$ cat src/rtl/fertiliser_zone_controller.sv
// Multi-zone fertiliser dosing controller sharing one tank and one flush line.
// A push edge in IDLE doses the selected zone for at most DOSE_CYCLES cycles.
// A fixed FLUSH_CYCLES cleaning flush follows, then the controller returns to IDLE.
// Refused, aborted and out-of-range requests latch a coded alarm.
module fertiliser_zone_controller #(
  parameter int ZONES        = 4,
  parameter int DOSE_CYCLES  = 8,
  parameter int FLUSH_CYCLES = 4,
  localparam int ZW = (ZONES > 1) ? $clog2(ZONES) : 1,
  localparam int CW = $clog2(((DOSE_CYCLES > FLUSH_CYCLES) ? DOSE_CYCLES : FLUSH_CYCLES) + 1)
) (
  input  logic             clock,
  input  logic             reset,
  input  logic             low_level,
  input  logic             empty_tank,
  input  logic [ZONES-1:0] splinker,
  input  logic             fertilise_push,
  input  logic [ZW-1:0]    zone_select,
  input  logic             alarm_clear,
  output logic             fertilising,
  output logic             cleaning,
  output logic [ZONES-1:0] zone_valve,
  output logic             busy,
  output logic             done,
  output logic             alarm,
  output logic [1:0]       alarm_code,
  output logic [CW-1:0]    dose_remaining
);

  typedef enum logic [1:0] {
    IDLE      = 2'd0,
    FERTILISE = 2'd1,
    FLUSH     = 2'd2
  } state_t;

  localparam logic [1:0] CODE_REFUSED  = 2'd1;
  localparam logic [1:0] CODE_ABORTED  = 2'd2;
  localparam logic [1:0] CODE_BAD_ZONE = 2'd3;

  state_t         state, state_next;
  logic [CW-1:0]  count, count_next;
  logic [ZW-1:0]  zone, zone_next;
  logic           push_q;
  logic           push_edge;
  logic           alarm_next;
  logic [1:0]     code_next;
  logic           done_next;

  assign push_edge = fertilise_push & ~push_q;

  // State, counter, latched zone, push history, alarm and done pulse registers.
  always_ff @(posedge clock or posedge reset) begin
    if (reset) begin
      state      <= IDLE;
      count      <= '0;
      zone       <= '0;
      push_q     <= 1'b0;
      alarm      <= 1'b0;
      alarm_code <= 2'd0;
      done       <= 1'b0;
    end else begin
      state      <= state_next;
      count      <= count_next;
      zone       <= zone_next;
      push_q     <= fertilise_push;
      alarm      <= alarm_next;
      alarm_code <= code_next;
      done       <= done_next;
    end
  end

  // Next-state, counter and alarm logic; an alarm event overrides a clear in the same cycle.
  always_comb begin
    state_next = state;
    count_next = count;
    zone_next  = zone;
    alarm_next = alarm;
    code_next  = alarm_code;
    done_next  = 1'b0;
    if (alarm_clear) begin
      alarm_next = 1'b0;
      code_next  = 2'd0;
    end
    case (state)
      IDLE: begin
        if (push_edge) begin
          if (int'(zone_select) >= ZONES) begin
            alarm_next = 1'b1;
            code_next  = CODE_BAD_ZONE;
          end else if (low_level || !splinker[zone_select]) begin
            alarm_next = 1'b1;
            code_next  = CODE_REFUSED;
          end else begin
            zone_next  = zone_select;
            state_next = FERTILISE;
            count_next = CW'(DOSE_CYCLES);
          end
        end
      end
      FERTILISE: begin
        // Losing water or the zone's sprinkler aborts, even on the last dose cycle.
        if (low_level || !splinker[zone]) begin
          alarm_next = 1'b1;
          code_next  = CODE_ABORTED;
          state_next = FLUSH;
          count_next = CW'(FLUSH_CYCLES);
        end else if (empty_tank || count <= CW'(1)) begin
          state_next = FLUSH;
          count_next = CW'(FLUSH_CYCLES);
        end else begin
          count_next = count - CW'(1);
        end
      end
      FLUSH: begin
        // The flush always runs to completion; no input can shorten it.
        if (count <= CW'(1)) begin
          state_next = IDLE;
          count_next = '0;
          done_next  = 1'b1;
        end else begin
          count_next = count - CW'(1);
        end
      end
      default: begin
        state_next = IDLE;
        count_next = '0;
      end
    endcase
  end

  // Status outputs decoded from registered state only.
  always_comb begin
    fertilising    = (state == FERTILISE);
    cleaning       = (state == FLUSH);
    busy           = (state != IDLE);
    dose_remaining = (state == FERTILISE) ? count : '0;
  end

  // One-hot valve drive for the latched zone while dosing.
  for (genvar gi = 0; gi < ZONES; gi++) begin : g_valve
    assign zone_valve[gi] = (state == FERTILISE) && (zone == ZW'(gi));
  end

endmodule

$ cat config.mk
export PLATFORM = ihp-sg13g2
export DESIGN_NAME = fertiliser_zone_controller
export DESIGN_NICKNAME = d
export VERILOG_FILES = /design/src/rtl/fertiliser_zone_controller.sv
export SDC_FILE = /design/constraint.sdc
export NUM_CORES = 1
export LEC_CHECK = 0
export BUFFER_PORTS_ARGS = -buffer_cell sg13g2_buf_2
export CAP_MARGIN = 30
export CORE_AREA = 20 20 83 86
export CTS_BUF_LIST = sg13g2_buf_16
export CTS_CLUSTER_DIAMETER = 100
export DETAILED_ROUTE_END_ITERATION = 12
export DIE_AREA = 0 0 103 106
export GPL_TIMING_DRIVEN = 0
export PLACE_DENSITY = 0.62
export SYNTH_ARGS = -nofsm -noshare
export SYNTH_HDL_FRONTEND = slang
export SYNTH_SLANG_ARGS = --single-unit
$ cat constraint.sdc
create_clock -name clock -period 2.6 [get_ports clock]
set_clock_uncertainty 0.1 [all_clocks]
set_input_delay 0.26 -clock clock [delete_from_list [all_inputs] [get_ports clock]]
set_output_delay 0.26 -clock clock [all_outputs]
set_load 0.02 [all_outputs]
# == After elaboration in Yosys (flattened, before gate mapping) ==
# Cells that the tools add are included.
# classes
addsub,1
order_cmp,3
eq_ne,9
muxes,29
bitwise_logic,3
n_reduce_logical,15
# ops
operator,n
$mux 4,6
$mux 2,9
$pmux 4 s3,1
$mux 1,8
$eq 2x2->1 const B,3
$lt 2x3->1 const B,2
$pmux 2 s3,1
$bmux 1 s2,2
$eq 2x1->1 const B,2
$le 4x1->1 const B,1
$logic_and 1x1->1,4
$logic_not 2->1,2
$ne 2x2->1 const B,2
$pmux 2 s2,1
$reduce_and 4->1,1
$sub 4x1->4 const B,1
$logic_or 1x1->1,3
$ne 3x1->1 const B,1
$reduce_and 3->1,1
$logic_not 1->1,2
$ne 2x1->1 const B,1
$not 1->1,2
$pmux 1 s2,1
$reduce_and 2->1,1
other kinds (2),2
# word_totals
register_bits,13
inputBits,12
output_inout_bits,15

# == Longest topological paths before layout ==
# Gate-level depths: netlist (run 1).
# logic_depth
word_depth,7
ltp_mapped,4
mapped_depth_nobuf,4

# == Worst setup path before layout (run 1) ==
# Ideal clock, no wire load.
# synth_timing
path_type,register to output
start,register state[1]
end,output port zone_valve[2]
t_arrival_ps,783
setup_slack_ps,1457
stages_incl_launch_ff,5
path_cell_list,dfrbpq_1 > nand2b_1 > inv_1 > nand2_1 > nor2_1
# synth_between
elab_chain_len,2
# synth_lines
element,line_no,text
from (decl),40,"state_t state, state_next;"
from (signal assigned),62,state <= state_next;
$eq 2x1->1,-,
net fertilising,20,"output logic fertilising,"
$logic_and 1x1->1,141,assign zone_valve[gi] = (state == FERTILISE) && (zone == ZW'(gi));
to (decl),22,"output logic [ZONES-1:0] zone_valve,"
# The timed path passes the listed nets, and every way through them passes these cells.

# == Final worst setup path (run 1) ==
# layout_timing
start,register state[1]
end,output port zone_valve[2]
# layout_between
elab_chain_len,2
# layout_lines
element,line_no
$eq 2x1->1,141
$logic_and 1x1->1,141
# No other way between the ends.

==> flow_metrics.py, run 1 <==
metrics = {
    "place": {
        "io_buffers": 26,
        "dpl_cell_area_mm2": 0.001548,
        "dp_cells": 107,
        "routabilityCongestion": 0.5171,
        "pre_cts_slack_ps": 1321,
        "dp_hpwl_um": 2212,
    },
    "setup_path": {
        "r2r_slack_ps": 1520,
        "r2r-start": "state[1]",
        "crit_fanout": 7,
        "r2r_cells": 4,
        "path_delay_family": "simple AND/OR/NAND/NOR gates",
        "critPathCaptureType": "output pin",
        "crit_buf_inv": 2,
        "worst_path_max_delay_cell": "dfrbpq_1",
        "worstPathCellList": "nand2b_1 > inv_1 > nand2_1 > nor2_1 > buf_2",
        "critPathLaunchType": "flip-flop",
        "required_ps": 2240,
        "worstSetupPathType": "reg2out",
        "rr_endpoint": "count[0]",
        "crit_cells": 5,
        "max_stage_delay_ps": 210,
        "worst_ep_arrival_time_ps": 1030,
    },
    "finish": {
        "multi_input_area_um2": 620.5,
        "antennaDiodeCount": 0,
        "regArea_um2": 636.9,
        "syn_to_final_growth_pct": 30.21,
        "final_cells": 111,
        "layout_commonest_cell": "buf_2",
        "fin_nets": 124,
        "final_cell_mix": "buf_2 (26), dfrbpq_1 (13), nor2_1 (9), inv_1 (7), nand2_1 (6)",
        "final_cell_area_mm2": 0.001689,
        "drive_above_1_share_pct": 30.63,
        "nFillCells": 240,
    },
    "drt": {
        "drcViolationCount": 0,
        "wl_metal3_um": 1241,
        "wl_per_cell_um": 24.03,
        "dr_total_vias": 625,
        "totalWireLength_um": 2667,
        "ant_nets": 0,
        "first_pass_iters": 4,
        "drt-metal2-wl_um": 1402,
        "dr_wl_metal4_um": 23,
        "first_iter_violations": 29,
        "viasPerCell": 5.631,
    },
    "timing": {
        "fin_crit_sh_pct": 53.38,
        "setup_ws_ps": 1212,
        "maxSlewViolCount": 0,
        "hold_viol": 0,
        "finalSetupTns_ps": 0,
        "setup-violations-final": 0,
        "max_slew_margin_pct": 90.90,
        "max_freq_mhz": 720.5,
        "rsz0062_at_grt": "no",
        "final.min_clock_period_ps": 1388,
        "worst_pin_slew_ps": 228.3,
        "drv_fanout": 0,
    },
    "clock_tree": {
        "cts_tree": "done",
        "max-clock-path-buffers": 2,
        "htree_levels": 1,
        "path_clk_slew_ps": 20,
        "clk_latency_ps": 120,
        "hold_buffers": 0,
        "cts_buffers": 3,
        "cts_sinks": 13,
        "cts-root-buf": "buf_16",
        "post_cts_resized": 0,
        "postCtsSetupRepairBufs": 0,
    },
    "logic_synthesis": {
        "ys_seq_area_share_pct": 49.10,
        "synthCells": 79,
        "synth.avg_cell_area_um2": 16.42,
        "synth_fp_nets": 91,
        "yosys.cell_types.count": 24,
        "netlist_area_mm2": 0.001297,
        "synth-seq-cells": 13,
        "ys_warn_count": 1,
    },
    "hold_path": {
        "hp-class": "in2reg",
        "min_path_cells": 1,
        "hold_path_end": "push_q",
        "hold_path.startpoint": "fertilise_push",
    },
    "floorplan": {
        "rows": 16,
        "ios": 27,
        "die_w_um": 103,
        "fp.dieH_um": 106,
        "core_mm2": 0.003774,
        "start_util_pct": 34.38,
        "die_area_mm2": 0.01092,
        "tap_cells": 0,
    },
    "global_route": {
        "antenna_found_initial": 0,
        "grt_pass1_wl_um": 4161,
        "grt_pass1_vias": 665,
        "gr-total-overflow": 0,
        "grt_max_degree": 9,
        "grtUsageTotal_pct": 3.506,
    },
    "pwr": {
        "peakVddDrop_v": 0.003532,
        "p_per_area_mw_per_mm2": 475.9,
        "leakage_nw": 139.5,
        "total_power_w": 0.0008039,
    },
    "run_status": {
        "outcome": "complete, no violations",
    },
    "job": {
        "drv_cap": 0,
    },
}
## where the power goes
group          internal, W  total, W  switching, W
Clock             0.000169  0.000227     0.0000576
Sequential        0.000351  0.000395     0.0000441
Combinational    0.0000869  0.000182     0.0000947
Total             0.000607  0.000804      0.000196
## kinds of logic (layout without fill, tap and decap cells)
kind of cell | count (synthesis) | in the layout | synth area share (%)
AND/OR/NAND/NOR | 40 | 40 | 27.55
AO/OA/AOI/OAI | 14 | 14 | 10.48
flip-flops | 13 | 13 | 49.10
buffers and inverters | 7 | 39 | 3.077
multiplexers | 4 | 4 | 8.672
XOR/XNOR | 1 | 1 | 1.119
## Yosys cell counts
master / count / share of area (%)
nor3_1: 4 / 2.8
mux4_1: 2 / 5.9
mux2_1: 2 / 2.8
o21ai_1: 5 / 3.5
nand2b_1: 5 / 3.5
inv_2: 1 / 0.56
nand2_2: 1 / 0.84
nand3_1: 4 / 2.8
inv_1: 6 / 2.5
nor2b_2: 1 / 0.98
nor2_1: 9 / 5.0
xor2_1: 1 / 1.1
dfrbpq_1: 13 / 49
nor2b_1: 1 / 0.70
nand3b_1: 1 / 0.98
a22oi_1: 3 / 2.5
a21oi_1: 5 / 3.5
nor2_2: 1 / 0.84
or3_1: 1 / 0.98
and3_2: 1 / 0.98
nand2_1: 6 / 3.4
a21o_1: 1 / 0.98
and2_1: 4 / 2.8
and3_1: 1 / 0.98
## sequential cells by signal (all words and copies together), names as in the netlist
| signal | count |
|---|---|
| count | 4 |
| done | 1 |
| alarm_code | 2 |
| zone | 2 |
| state | 2 |
| alarm | 1 |
| push_q | 1 |
## how the worst max path moves through the flow
stage,from,endpoint,slack (ps)
after floorplan,state[1],zone_valve[2],1460
after global placement,state[1],zone_valve[2],1350
after detailed placement,state[1],zone_valve[2],1320
after CTS,state[1],zone_valve[2],1190
after global routing,state[0],zone_valve[2],1090
final,state[1],zone_valve[2],1210
## routing by layer
layer / share of wire [%] / vias up / global-route usage (%)
Metal1: - / 348 / -
Metal2: 53 / 270 / 8.966
Metal3: 47 / 7 / 5.563
Metal4: 0.86 / 0 / 0
Metal5: 0 / - / 0
## cell type report
cell class              count  share of cell area [%]
flip-flops and latches     13                   37.70
multi-input cells          59                   36.73
repair buffers             28                   14.82
clock buffers               3                   8.056
inverters                   7                   2.363
clock inverters             1                  0.3222
## stage by stage
step / hold slack [ps] / utilization, %
after floorplan: 192.2 / -
final: 133.3 / 44.76
after detailed placement: 212.6 / 41.01
after global placement: 193.7 / 40.63
after CTS: 127.5 / 44.76
after global routing: 128.8 / 44.76
(Power assumes the default switching activity.)
==> run 2, diff against run 1 <==
- clock period: 2.6 -> 1.3 ns (I/O delays scaled with it)
==> flow_metrics.py, run 2 (synthesis gave the netlist of run 1 again) <==
metrics = {
    "global_route": {
        "grt_pass1_wl_um": 4168,
        "grt_max_degree": 9,
        "grtUsageTotal_pct": 3.506,
        "gr-total-overflow": 0,
        "antenna_found_initial": 0,
        "grt_pass1_vias": 668,
    },
    "setup_path": {
        "critPathLaunchType": "input port",
        "crit_path_start": "fertilise_push",
        "worst_ep_arrival_time_ps": 1080,
        "worstSetupPathType": "in2reg",
        "r2r_cells": 4,
        "required_ps": 1200,
        "rr_endpoint": "count[0]",
        "critPathCaptureType": "flip-flop",
        "r2r-start": "zone[1]",
        "r2r_slack_ps": 280,
        "crit_end": "count[1]",
        "crit_fanout": 4,
    },
    "floorplan": {
        "tap_cells": 0,
        "rows": 16,
        "ios": 27,
        "die_w_um": 103,
        "start_util_pct": 34.38,
        "fp.dieH_um": 106,
        "core_mm2": 0.003774,
        "die_area_mm2": 0.01092,
    },
    "drt": {
        "first_iter_violations": 35,
        "totalWireLength_um": 2712,
        "ant_nets": 0,
        "wl_per_cell_um": 24.21,
        "drcViolationCount": 0,
        "first_pass_iters": 4,
        "dr_total_vias": 635,
        "viasPerCell": 5.670,
    },
    "finish": {
        "antennaDiodeCount": 0,
        "fin_nets": 125,
        "final_cell_mix": "buf_2 (26), dfrbpq_1 (13), nor2_1 (9), nand2_1 (6), inv_1 (6)",
        "regMostFlops": "count",
        "layout_commonest_cell": "buf_2",
        "syn_to_final_growth_pct": 32.03,
        "final_cell_area_mm2": 0.001713,
        "nFillCells": 239,
        "drive_above_1_share_pct": 32.14,
        "largest_reg_flops": 4,
    },
    "timing": {
        "setup-violations-final": 0,
        "maxSlewViolCount": 0,
        "worst_pin_slew_ps": 228.5,
        "hold_viol": 0,
        "final.min_clock_period_ps": 1183,
        "setup_ws_ps": 117.4,
        "rsz0062_at_grt": "no",
        "fin_crit_sh_pct": 90.97,
        "drv_fanout": 0,
        "max_freq_mhz": 845.6,
        "max_slew_margin_pct": 90.89,
        "finalSetupTns_ps": 0,
    },
    "clock_tree": {
        "cts-root-buf": "buf_16",
        "cts_buffers": 3,
        "htree_levels": 1,
        "max-clock-path-buffers": 2,
        "cts_tree": "done",
        "clk_latency_ps": 120,
        "postCtsSetupRepairBufs": 0,
        "path_clk_slew_ps": 20,
        "cts_sinks": 13,
    },
    "pwr": {
        "power_switching_share_pct": 24.67,
        "clock_power_share_pct": 28.1,
        "total_power_w": 0.001619,
        "p_per_area_mw_per_mm2": 945.3,
        "power_frac_comb_pct": 22.9,
        "p_int_w": 0.001220,
        "peakVddDrop_v": 0.007046,
        "pwr-share-seq_pct": 49.0,
        "power_switching_w": 0.0003994,
        "leakage_nw": 138.1,
    },
    "hold_path": {
        "hp-class": "in2reg",
        "hold_path.startpoint": "zone_select[0]",
    },
    "place": {
        "io_buffers": 26,
        "dp_hpwl_um": 2212,
        "pre_cts_slack_ps": 150.5,
        "routabilityCongestion": 0.5171,
        "dpl_cell_area_mm2": 0.001548,
    },
    "run_status": {
        "outcome": "complete, no violations",
    },
    "job": {
        "drv_cap": 0,
    },
}
run 2: power groups by stage:
stage                     Combinational [W]  Sequential [W]  Clock (W)
final                              0.000371        0.000793   0.000455
after global placement             0.000357        0.000790          0
after floorplan                    0.000252        0.000785          0
after CTS                          0.000369        0.000791   0.000463
after detailed placement           0.000366        0.000793          0
after global routing               0.000406        0.000805   0.000476
run 2: metal layers:
layer,global-route usage (%),wire length (µm)
Metal4,0,6
Metal3,5.563,1253
Metal2,8.966,1452
Metal5,0,0
run 2: layout make-up:
cell class	count	area, µm²	share of cell area [%]
clock buffer	3	136.1	7.945
clock inverter	1	5.443	0.3178
inverter	7	41.73	2.436
sequential	13	636.9	37.18
multi-input combinational	59	626.0	36.55
timing repair buffer	29	266.7	15.57
run 2: repair_timing:
action                                  CTS  global route
resized for setup                         0             2
hold buffers                              1             0
hold endpoints to repair                  1             0
endpoints found under the setup margin    0             2
run 2: how the worst min path moves through the flow:
stage / end / slack, ps / depth (start not counted)
finish: zone[0] / 110 / 2
global placement: push_q / 130 / 1
global route: zone[0] / 120 / 2
floorplan: push_q / 60 / 0
CTS: zone[0] / 110 / 2
detailed placement: push_q / 130 / 1
run 2: critical path, stage by stage:
cell and delay (ps):
dlygate4sd3_1 350, buf_2 70, nor2b_2 110, nand3_1 170
o21ai_1 150, a22oi_1 90
run 2: stage by stage:
step / util [%] / hold WS [ps] / std cells
after detailed placement: 41.01 / 132.3 / 107
after global placement: 40.63 / 128.4 / 105
after floorplan: - / 62.23 / 79
final: 45.38 / 111.5 / 112
after CTS: 45.19 / 106.7 / 112
after global routing: 45.38 / 117.5 / 112
==> run 3, diff against run 2 <==
- CTS_BUF_LIST: sg13g2_buf_16 -> sg13g2_buf_8 sg13g2_buf_16
- GPL_ROUTABILITY_DRIVEN: unset -> 0
==> flow_metrics.py, run 3 (synthesis gave the netlist of run 1 again) <==
metrics = {
    "clock_tree": {
        "cts-root-buf": "buf_8",
        "cts_buffers": 3,
        "clk_latency_ps": 130,
        "htree_levels": 1,
        "cts_tree": "done",
        "max-clock-path-buffers": 2,
        "cts_sinks": 13,
        "path_clk_slew_ps": 30,
        "postCtsSetupRepairBufs": 0,
    },
    "timing": {
        "rsz0062_at_grt": "no",
        "max_slew_margin_pct": 90.66,
        "worst_pin_slew_ps": 234.1,
        "finalSetupTns_ps": 0,
        "max_freq_mhz": 852.1,
        "fin_crit_sh_pct": 90.28,
        "hold_viol": 0,
        "setup-violations-final": 0,
        "final.min_clock_period_ps": 1174,
        "maxSlewViolCount": 0,
        "drv_fanout": 0,
    },
    "finish": {
        "nFillCells": 244,
        "fin_nets": 125,
        "final_cell_mix": "buf_2 (26), dfrbpq_1 (13), nor2_1 (9), nand2_1 (6), inv_1 (6)",
        "largest_reg_flops": 4,
        "final_cells": 112,
        "antennaDiodeCount": 0,
        "regMostFlops": "count",
        "layout_commonest_cell": "buf_2",
        "syn_to_final_growth_pct": 26.99,
        "final_core_util_pct": 43.65,
        "drive_above_1_share_pct": 32.14,
    },
    "setup_path": {
        "crit_path_start": "fertilise_push",
        "worstSetupPathType": "in2reg",
        "worst_ep_arrival_time_ps": 1080,
        "r2r_cells": 4,
        "critPathCaptureType": "flip-flop",
        "r2r-start": "zone[1]",
        "crit_fanout": 4,
        "r2r_slack_ps": 270,
        "critPathLaunchType": "input port",
        "rr_endpoint": "count[0]",
        "required_ps": 1200,
    },
    "drt": {
        "first_iter_violations": 55,
        "wl_per_cell_um": 24.42,
        "drcViolationCount": 0,
        "drt-metal2-wl_um": 1463,
        "dr_wl_metal4_um": 35,
        "wl_metal3_um": 1236,
        "top_layer": "Metal4",
        "dr_total_vias": 653,
        "viasPerCell": 5.830,
        "first_pass_iters": 3,
        "ant_nets": 0,
        "totalWireLength_um": 2735,
    },
    "hold_path": {
        "hp-class": "in2reg",
        "hold_path_end": "zone[0]",
        "min_path_cells": 2,
        "hold_path.startpoint": "zone_select[0]",
    },
    "global_route": {
        "grt_pass1_vias": 667,
        "grtUsageTotal_pct": 3.603,
        "gr-total-overflow": 0,
        "grt_max_degree": 9,
        "antenna_found_initial": 0,
        "grt_pass1_wl_um": 4233,
    },
    "pwr": {
        "pwr-share-seq_pct": 55.3,
        "power_switching_share_pct": 26.15,
        "p_per_area_mw_per_mm2": 865.5,
        "power_switching_w": 0.0003729,
        "total_power_w": 0.001426,
        "clock_power_share_pct": 18.7,
        "power_frac_comb_pct": 26.0,
        "peakVddDrop_v": 0.007046,
        "leakage_nw": 140.0,
        "p_int_w": 0.001053,
    },
    "place": {
        "dp_hpwl_um": 2212,
        "dp_cells": 107,
        "io_buffers": 26,
    },
    "floorplan": {
        "die_w_um": 103,
        "ios": 27,
        "rows": 16,
        "tap_cells": 0,
        "core_mm2": 0.003774,
        "fp.dieH_um": 106,
        "start_util_pct": 34.38,
        "die_area_mm2": 0.01092,
    },
    "job": {
        "drv_cap": 0,
    },
    "run_status": {
        "outcome": "complete, no violations",
    },
}
## run 3: changes by cell type in the layout (fill, tap and decap cells not counted)
cell    delta
buf_16     -3
buf_8      +3
## run 3: critical path: stages
cell           delay [ps]
dlygate4sd3_1         350
buf_2                  70
nor2b_2               110
nand3_1               170
o21ai_1               150
a22oi_1                90
## run 3: final cells by class
type	instances	area, µm²	share of cell area, %
clock buffers	3	70.76	4.295
inverters	7	41.73	2.533
repair buffers	29	266.7	16.19
clock inverters	1	5.443	0.3304
flip-flops and latches	13	636.9	38.66
multi-input cells	59	626.0	38.00
## run 3: power groups by stage
stage / Sequential, W / Clock [W] / Combinational, W
floorplan: 0.000785 / 0 / 0.000252
global placement: 0.000790 / 0 / 0.000357
detailed placement: 0.000793 / 0 / 0.000366
CTS: 0.000790 / 0.000272 / 0.000370
global route: 0.000804 / 0.000286 / 0.000407
finish: 0.000789 / 0.000267 / 0.000370
## run 3: routing by layer
layer   GRT usage [%]  vias up
Metal1              -      353
Metal2          9.425      286
Metal3          5.563       14
Metal4              0        0
Metal5              0        -
## run 3: metrics by stage
step           instance area (µm²)  hold slack, ps  setup slack [ps]
2_1_floorplan                 1297           62.23             286.8
3_3_place_gp                  1533           128.4             182.0
3_5_place_dp                  1548           132.3             150.5
4_1_cts                       1640           101.7             8.347
5_1_grt                       1647           111.2             45.31
6_report                      1647           105.4             126.4
## run 3: worst max path at each step
stage               endpoint  slack (ps)
2_1_floorplan  zone_valve[2]         290
3_3_place_gp   zone_valve[2]         180
3_5_place_dp   zone_valve[2]         150
4_1_cts        zone_valve[2]           8
5_1_grt        zone_valve[2]          50
6_report            count[1]         130
## run 3: what timing repair did
item	CTS	global route
endpoints found under the hold margin	1	0
gates resized for setup	0	2
endpoints found under the setup margin	0	2
hold buffers	1	0
